## src/rtl/shift_merge_pkg.sv

```systemverilog
// Shared definitions for the shift/merge issue controller.
//   - opcode constants for EXTR, DEP and DSR
//   - instruction field locations (the instruction word numbers bit 0 as its MSB)
//   - op_kind encoding presented to the shift/merge datapath
//   - controller state encoding
//   - small decode helpers used by the controller
package shift_merge_pkg;

   localparam logic [5:0] OP_EXTR = 6'o12;
   localparam logic [5:0] OP_DEP  = 6'o13;
   localparam logic [5:0] OP_DSR  = 6'o14;

   // Field LSB positions in [31:0] terms. The architectural numbering is
   // MSB-first, so architectural bit k lives at vector index 31-k.
   localparam int OP_LSB      = 26;  // instr[0:5]
   localparam int POS_LSB     = 18;  // instr[9:13]
   localparam int LEN_LSB     = 13;  // instr[14:18]
   localparam int USE_SAR_BIT = 12;  // instr[19]

   typedef enum logic [1:0] {
      KIND_EXTR = 2'd0,
      KIND_DEP  = 2'd1,
      KIND_DSR  = 2'd2
   } opKind_t;

   typedef enum logic [1:0] {
      IDLE,
      WAIT_SAR,
      ISSUE,
      HOLD
   } state_t;

   typedef struct packed {
      logic [5:0] op;
      logic [4:0] pos;
      logic [4:0] len;
      logic       useSar;
   } instrFields_t;

   function automatic instrFields_t decodeFields(input logic [31:0] word);
      instrFields_t f;
      f.op     = word[OP_LSB +: 6];
      f.pos    = word[POS_LSB +: 5];
      f.len    = word[LEN_LSB +: 5];
      f.useSar = word[USE_SAR_BIT];
      return f;
   endfunction

   function automatic logic isLegalOp(input logic [5:0] op);
      return (op == OP_EXTR) || (op == OP_DEP) || (op == OP_DSR);
   endfunction

   function automatic opKind_t opToKind(input logic [5:0] op);
      case (op)
         OP_DEP:  return KIND_DEP;
         OP_DSR:  return KIND_DSR;
         default: return KIND_EXTR;
      endcase
   endfunction

endpackage

```

## src/rtl/shift_merge_field_calc.sv

```systemverilog
// Combinational field calculator for the shift/merge datapath.
// Ports:
//   opKind  in  2  operation class (EXTR / DEP / DSR)
//   pos     in  5  field position from the instruction
//   amt     in  5  effective amount (SAR or instruction length)
//   sa      out 5  shift amount
//   pl      out 5  left bit position
//   pr      out 5  right bit position
// All arithmetic is 5-bit and wraps modulo 32; a wrapped pl is legal and
// amt=0 yields pl=pos+1, which the datapath reads as an empty field.
module shift_merge_field_calc
   import shift_merge_pkg::*;
(
   input  opKind_t    opKind,
   input  logic [4:0] pos,
   input  logic [4:0] amt,
   output logic [4:0] sa,
   output logic [4:0] pl,
   output logic [4:0] pr
);

   always_comb begin
      // NOTE: every output gets a default first so no path leaves one unassigned (no latch).
      sa = '0;
      pl = '0;
      pr = '0;
      case (opKind)
         KIND_EXTR, KIND_DEP: begin
            pr = pos;
            pl = pos - amt + 5'd1;
            sa = 5'd31 - pos;
         end
         KIND_DSR: begin
            sa = amt;
            pl = 5'd0;
            pr = 5'd31;
         end
         default: ;
      endcase
   end

endmodule

```

## src/rtl/shift_merge_ctrl.sv

```systemverilog
// Issue controller for EXTR / DEP / DSR in front of the shift/merge unit.
// Holds the architectural SAR and its pending-write scoreboard, stalls
// SAR-dependent instructions until the write lands, then presents registered
// sa/pl/pr/op_kind under a valid/ready handshake.
// Ports:
//   clk, rst              clock (rising edge), asynchronous active-low reset
//   in_valid / in_ready   instruction handshake from decode
//   instr                 32-bit instruction word (bit 0 = MSB)
//   sar_pend_set          an earlier stage has issued a SAR write
//   sar_wr / sar_wdata    SAR write data
//   out_valid / out_ready result handshake to the shift/merge stage
//   op_kind, sa, pl, pr   registered datapath controls
//   illegal               one-cycle pulse on an unrecognised opcode
//   stall_cnt             saturating count of cycles spent in WAIT_SAR
//   sar                   current SAR value
module shift_merge_ctrl
   import shift_merge_pkg::*;
#(
   parameter int STALL_CNT_W = 8
) (
   input  logic                   clk,
   input  logic                   rst,
   input  logic                   in_valid,
   output logic                   in_ready,
   input  logic [31:0]            instr,
   input  logic                   sar_pend_set,
   input  logic                   sar_wr,
   input  logic [4:0]             sar_wdata,
   output logic                   out_valid,
   input  logic                   out_ready,
   output logic [1:0]             op_kind,
   output logic [4:0]             sa,
   output logic [4:0]             pl,
   output logic [4:0]             pr,
   output logic                   illegal,
   output logic [STALL_CNT_W-1:0] stall_cnt,
   output logic [4:0]             sar
);

   localparam logic [STALL_CNT_W-1:0] STALL_ONE = STALL_CNT_W'(1);

   state_t                 state;
   state_t                 acceptState;
   instrFields_t           fields;
   logic                   accept;
   logic                   opLegal;
   logic [4:0]             acceptAmt;

   opKind_t                kindReg;
   logic [4:0]             posReg;
   logic [4:0]             amtReg;
   opKind_t                opKindReg;
   logic [4:0]             saReg;
   logic [4:0]             plReg;
   logic [4:0]             prReg;
   logic [4:0]             calcSa;
   logic [4:0]             calcPl;
   logic [4:0]             calcPr;
   logic [4:0]             sarReg;
   logic                   sarPend;
   logic                   outValidReg;
   logic                   illegalReg;
   logic [STALL_CNT_W-1:0] stallCnt;

   assign fields   = decodeFields(instr);
   assign opLegal  = isLegalOp(fields.op);
   assign in_ready = (state == IDLE) || ((state == HOLD) && out_ready);
   assign accept   = in_valid && in_ready;

   // The amount is resolved at acceptance; a SAR write landing in the same
   // cycle is forwarded so the instruction never sees a stale SAR.
   always_comb begin
      acceptAmt = fields.useSar ? (sar_wr ? sar_wdata : sarReg) : fields.len;
      if (!opLegal) begin
         acceptState = IDLE;
      end else if (fields.useSar && sarPend && !sar_wr) begin
         acceptState = WAIT_SAR;
      end else begin
         acceptState = ISSUE;
      end
   end

   shift_merge_field_calc u_calc (
      .opKind (kindReg),
      .pos    (posReg),
      .amt    (amtReg),
      .sa     (calcSa),
      .pl     (calcPl),
      .pr     (calcPr)
   );

   // NOTE: all sequential state here uses non-blocking assignments so every register samples pre-edge values.
   always_ff @(posedge clk or negedge rst) begin
      if (!rst) begin
         state       <= IDLE;
         sarReg      <= '0;
         sarPend     <= 1'b0;
         stallCnt    <= '0;
         outValidReg <= 1'b0;
         illegalReg  <= 1'b0;
         // NOTE: the datapath registers are reset as well so every output reads zero while rst is low.
         kindReg     <= KIND_EXTR;
         posReg      <= '0;
         amtReg      <= '0;
         opKindReg   <= KIND_EXTR;
         saReg       <= '0;
         plReg       <= '0;
         prReg       <= '0;
      end else begin
         illegalReg <= 1'b0;

         // Scoreboard: a write wins over a same-cycle set but leaves pend set.
         if (sar_wr) begin
            sarReg  <= sar_wdata;
            sarPend <= sar_pend_set;
         end else if (sar_pend_set) begin
            sarPend <= 1'b1;
         end

         case (state)
            IDLE: ;
            WAIT_SAR: begin
               if (stallCnt != '1) begin
                  stallCnt <= stallCnt + STALL_ONE;
               end
               if (sar_wr) begin
                  amtReg <= sar_wdata;
                  state  <= ISSUE;
               end
            end
            ISSUE: begin
               opKindReg   <= kindReg;
               saReg       <= calcSa;
               plReg       <= calcPl;
               prReg       <= calcPr;
               outValidReg <= 1'b1;
               state       <= HOLD;
            end
            HOLD: begin
               if (out_ready) begin
                  outValidReg <= 1'b0;
                  state       <= IDLE;
               end
            end
            default: state <= IDLE;
         endcase

         // Acceptance (IDLE, or HOLD during the output handshake) overrides
         // the HOLD->IDLE step above to give back-to-back issue.
         if (accept) begin
            state      <= acceptState;
            illegalReg <= !opLegal;
            kindReg    <= opToKind(fields.op);
            posReg     <= fields.pos;
            amtReg     <= acceptAmt;
         end
      end
   end

   assign out_valid = outValidReg;
   assign op_kind   = opKindReg;
   assign sa        = saReg;
   assign pl        = plReg;
   assign pr        = prReg;
   assign illegal   = illegalReg;
   assign stall_cnt = stallCnt;
   assign sar       = sarReg;

endmodule

```

## config.mk

```make
export PLATFORM = ihp-sg13g2
export DESIGN_NAME = shift_merge_ctrl
export DESIGN_NICKNAME = d
export VERILOG_FILES = /design/src/rtl/shift_merge_pkg.sv /design/src/rtl/shift_merge_field_calc.sv /design/src/rtl/shift_merge_ctrl.sv
export SDC_FILE = /design/constraint.sdc
export NUM_CORES = 1
export LEC_CHECK = 0
export ABC_AREA = 0
export BUFFER_PORTS_ARGS = -buffer_cell sg13g2_buf_4
export CAP_MARGIN = 20
export CELL_PAD_IN_SITES_DETAIL_PLACEMENT = 1
export CELL_PAD_IN_SITES_GLOBAL_PLACEMENT = 1
export CORE_ASPECT_RATIO = 1.25
export CORE_UTILIZATION = 45
export CTS_CLUSTER_SIZE = 8
export DETAILED_ROUTE_END_ITERATION = 10
export PLACE_DENSITY = 0.92
export SYNTH_ARGS = -nofsm -noshare
export SYNTH_HDL_FRONTEND = slang
export SYNTH_HIERARCHICAL = 1
export SYNTH_SLANG_ARGS = --single-unit
```

## constraint.sdc

```tcl
create_clock -name clk -period 2.1 [get_ports clk]
set_clock_uncertainty 0.1 [all_clocks]
set_input_delay 0.42 -clock clk [delete_from_list [all_inputs] [get_ports clk]]
set_output_delay 0.42 -clock clk [all_outputs]
set_load 0.01 [all_outputs]
```

# After elaboration in Yosys (flattened, before gate mapping)
# Cells that the tools add are included.
totals:
  reg_bits: 47
  inputBits: 43
  wordCells: 70
op_classes:
  addsub: 4
  reduce_logical: 21
  muxes: 20
  eq_ne: 12
op_table:
  columns: ["op", "n"]
  rows:
  - ["two-way mux 5 bit", 6]
  - ["one-hot mux 5 bit (2 select lines)", 2]
  - ["== test 6 x 4 -> 1 bit, second input constant", 3]
  - ["two-way mux 2 bit", 5]
  - ["adder 8 x 1 -> 8 bit, second input constant", 1]
  - ["inequality test 8 bit, second input constant", 1]
  - ["nonzero test 2 bit", 4]
  - ["== test 2 bit, second input constant", 3]
  - ["inequality test 3 bit, second input constant", 2]
  - ["one-hot mux 2 bit (3 select lines)", 1]
  - ["AND reduction 2 bit", 3]
  - ["adder 5 x 1 -> 5 bit, second input constant", 1]
  - ["subtractor 5 bit", 1]
  - ["subtractor 5 bit, first input constant", 1]
  - ["== test 2 x 1 -> 1 bit, second input constant", 2]
  - ["logical AND 1 bit", 4]
  - ["zero test 2 bit", 2]
  - ["two-way mux 1 bit", 4]
  - ["one-hot mux 2 bit (2 select lines)", 1]
  - ["nonzero test 4 bit", 1]
  - ["logical OR 1 bit", 3]
  - ["AND reduction 3 bit", 1]
  - ["zero test 1 bit", 2]
  - ["inequality test 2 bit, second input constant", 1]
  - ["other kinds (2)", 2]

# Longest topological paths before layout
depth:
  ltp_word: 6
  ltp_mapped: 6
  ltp_nobuf: 6

# By module
# The synthesis kept the hierarchy.
modules_own_cells:
  columns: ["mod", "area_each_um2", "n_inst", "cells_each"]
  rows:
  - ["shift_merge_ctrl", 3728.6, 1, 158]
  - ["shift_merge_field_calc", 540.6, 1, 57]

# Worst setup path before layout
# No wires, ideal clock.
synth_timing:
  kind: "register to register"
  start: "register posReg[2]"
  end: "register plReg[4], in the netlist pl[4]"
  path_stages_with_launch: 7
  arrival_time_ns: 0.949
  slack_ns: 0.929
  setup_time_ns: 0.122
  cell_sequence: "dfrbpq_1 xnor2_1 a22oi_1 and4_1 o21ai_1 mux2_1 mux2_1"
synth_via:
  elab_chain_len: 3
synth_rtl:
  columns: ["item", "line", "source"]
  rows:
  - ["start, declared", "shift_merge_ctrl.sv:50", "logic [4:0] posReg;"]
  - ["start signal, assigned", "shift_merge_ctrl.sv:154", "posReg <= fields.pos;"]
  - ["subtractor 5 bit", "shift_merge_field_calc.sv:30", "pl = pos - amt + 5'd1;"]
  - ["adder 5 x 1 -> 5 bit", "shift_merge_field_calc.sv:30", null]
  - ["two-way mux 5 bit", "shift_merge_field_calc.sv:27", "case (opKind)"]
  - ["via calcPl[4]", "shift_merge_ctrl.sv:57", "logic [4:0] calcPl;"]
  - ["end signal, assigned", "shift_merge_ctrl.sv:134", "plReg <= calcPl;"]
  - ["end, declared", "shift_merge_ctrl.sv:54", "logic [4:0] plReg;"]
# The timed path passes the listed nets, and every way through them passes these cells.
# A chain may end at the register's enable or synchronous reset.

# Worst setup path in the final report
layout_timing:
  start: "register state[1]"
  end: "output in_ready"
layout_via:
  elab_chain_len: 3
  word_cells_on_any_way: 4
layout_rtl:
  columns: ["item", "line", "source"]
  rows:
  - ["start, declared", "shift_merge_ctrl.sv:42", "state_t state;"]
  - ["start signal, assigned", "shift_merge_ctrl.sv:151", "state <= acceptState;"]
  - ["== test 2 bit", "shift_merge_ctrl.sv:67", "assign in_ready = (state == IDLE) || ((state == HOLD) && out_ready);"]
  - ["logical AND 1 bit", "shift_merge_ctrl.sv:67", null]
  - ["logical OR 1 bit *", "shift_merge_ctrl.sv:67", null]
  - ["end, declared", "shift_merge_ctrl.sv:24", "output logic in_ready,"]
# Mark *: on every way between the ends. The rest lies on a longest branch, timed or not.

==> flow_summary.ini <==
[outcome]
outcome = complete, no violations

[pwr]
p_leak_nw = 249
pwr_density_cell_mw_per_mm2 = 663
peakVddDrop_mv = 3.77
finalPower_mw = 3.54

[critical_path]
worst_ep_required_time_ns = 1.58
critPathMaxStageDelay_ns = 0.18
path_cells = buf_1 -> nand2_1 -> a21oi_1 -> buf_4
critPathTopFamily = buffers and inverters
cp-start-kind = register
reg2reg_from = state[1]$_DFFE_PN0P_
r2r-end = state[1]$_DFFE_PN0P_
critPathKind = reg2out
reg2reg_slack_ns = 0.68
critical_path_buf_inv_count = 2
cp_slowest_cell = dfrbpq_1
critPathArrivalTime_ns = 0.99
reg2regPathDepth = 5
crit_path_end_kind = output pin
cp_max_fo = 8

[die]
rows = 28
taps = 0
ios = 76
core_mm2 = 0.00914
die-area_mm2 = 0.0176
fp.dieW_um = 122
die_h_um = 144
floorplan.initialDensity = 0.467

[detailed_routing]
ant_nets = 0
wl_metal4_um = 16
route.metal3.wl_mm = 2.92
wire_per_inst_um = 27.2
viasPerCell = 5.75
wl_mm = 8.03
via_count = 1695
drc_errors = 0
wl_metal2_mm = 5.10
drt_pass1_iterations = 4
drtIter0Drc = 124

[placed_design]
gp_congestion = 0.490
hpwl_mm = 6.69
io_buffers = 60

[global_route]
grt_pass1_wl_mm = 12.4
grt_antenna_before_repair = 0
grt_overflow = 0
grt_pass1_vias = 1816
grt_max_degree = 9
grt.total_usage = 0.0671

[clock_tree]
numCtsBuffers = 9
postCtsSetupBuffers = 0
cts_hold_buffers = 0
cts_htree_levels = 3
root_buffer = buf_4
cts_resized = 0
cts_num_sinks = 47
ctsLongestPathBuffers = 2
cts_tree = built
path_clk_slew_ns = 0.04
clkLatencyLatePin_ns = 0.23

[sta]
fin_crit_sh = 0.719
whs_ns = 0.214
max_freq_mhz = 662
worst_pin_slew_ns = 0.385
min_period_ns = 1.51
drv_slew = 0
tns_ns = 0
setup_viol = 0
drv_fanout = 0
slew_headroom = 0.847
hold_viol = 0
rsz0062_at_grt = no

[yosys]
synth_warnings = 4
syn_area_mm2 = 0.00427
synthesis.nets = 258
synth-seq-cells = 47
synth_compound_area_frac = 0.0663
syn_area_per_cell_um2 = 19.9
synth_comb_area_leader = multiplexers
synthSimpleGateAreaFrac = 0.142
synthMuxAreaShare = 0.200
ys_types = 29
synth_xor_area_frac = 0.0238
synthCells = 215
synth_seq_area_share = 0.539

[cells_and_area]
layout-drive-gt1-share = 0.251
antennaDiodeCount = 0
final_common_cell = buf_4
syn2layout_area_growth_pct = 24.9
final_cell_mix = 69 x buf_4, 47 x dfrbpq_1, 46 x mux2_1
layout.nets = 339

[hold_path]
hold_path_depth = 1
whs_endpoint = out_valid$_DFFE_PN0P_
hold_path.startpoint = out_valid$_DFFE_PN0P_
hp-class = reg2reg

[flow_run]
drv_cap = 0
how the worst max path moves through the flow:
stage                          startpoint  slack [ns]  depth (start not counted)              endpoint
floorplan           posReg[2]$_DFFE_PN0P_        0.93                          6     pl[4]$_DFFE_PN0P_
global placement                out_ready        0.55                          5  state[1]$_DFFE_PN0P_
detailed placement              out_ready        0.53                          5  state[1]$_DFFE_PN0P_
CTS                  state[1]$_DFFE_PN0P_        0.56                          4              in_ready
global route         state[1]$_DFFE_PN0P_        0.45                          4              in_ready
finish               state[1]$_DFFE_PN0P_        0.59                          4              in_ready
cells in the mapped netlist, drive strengths merged:
cell type | number | area, µm²
a21o | 3 | 38.1
a21oi | 10 | 90.7
a221oi | 1 | 14.5
a22oi | 2 | 21.7
and2 | 1 | 9.07
and3 | 1 | 12.7
and4 | 1 | 14.5
buf | 7 | 65.3
dfrbpq | 47 | 2300
inv | 10 | 54.4
mux2 | 47 | 855
nand2 | 13 | 98.0
nand2b | 6 | 54.4
nand3 | 8 | 72.6
nand3b | 3 | 38.1
nand4 | 3 | 32.7
nor2 | 17 | 127
nor2b | 10 | 94.3
nor3 | 4 | 43.5
nor4 | 1 | 10.9
o21ai | 13 | 118
xnor2 | 7 | 102
metrics by stage:
stage / instances / setup WS [ns] / instance area (µm²) / util
6_report: 295 / 0.590 / 5330 / 0.583
4_1_cts: 295 / 0.560 / 5330 / 0.583
5_1_grt: 295 / 0.449 / 5330 / 0.583
3_5_place_dp: 285 / 0.529 / 5200 / 0.568
2_1_floorplan: 215 / 0.929 / 4270 / -
3_3_place_gp: 285 / 0.555 / 5200 / 0.568
flip-flops by register name, indices dropped and copies added, names as in the netlist:
name / count
op_kind: 2
stall_cnt: 8
sarPend: 1
state: 2
sar: 5
posReg: 5
amtReg: 5
out_valid: 1
illegal: 1
pr: 5
sa: 5
kindReg: 2
pl: 5
report_power, final:
| part | switching, mW | total, mW | internal, mW |
|---|---|---|---|
| Combinational | 0.503 | 1.29 | 0.792 |
| Clock | 0.178 | 0.337 | 0.159 |
| Sequential | 0.209 | 1.91 | 1.70 |
| Total | 0.890 | 3.54 | 2.65 |
per-layer routing:
metal   track usage  part of all wire
Metal2        0.194              0.63
Metal5            0                 0
Metal3       0.0868              0.36
Metal4            0            0.0020
kinds of logic after synthesis:
kind of cell / after synthesis
buffers and inverters: 17
flip-flops: 47
AO/OA/AOI/OAI: 29
AND/OR/NAND/NOR: 68
XOR/XNOR: 7
multiplexers: 47
final cells by class:
| class | instances | area [µm²] |
|---|---|---|
| clock buffer | 9 | 131 |
| clock inverter | 1 | 5.44 |
| fill | 572 | 3810 |
| inverter | 10 | 54.4 |
| multi-input combinational | 151 | 1850 |
| sequential | 47 | 2300 |
| timing repair buffer | 77 | 994 |
Power figures use the tool's default switching activity.
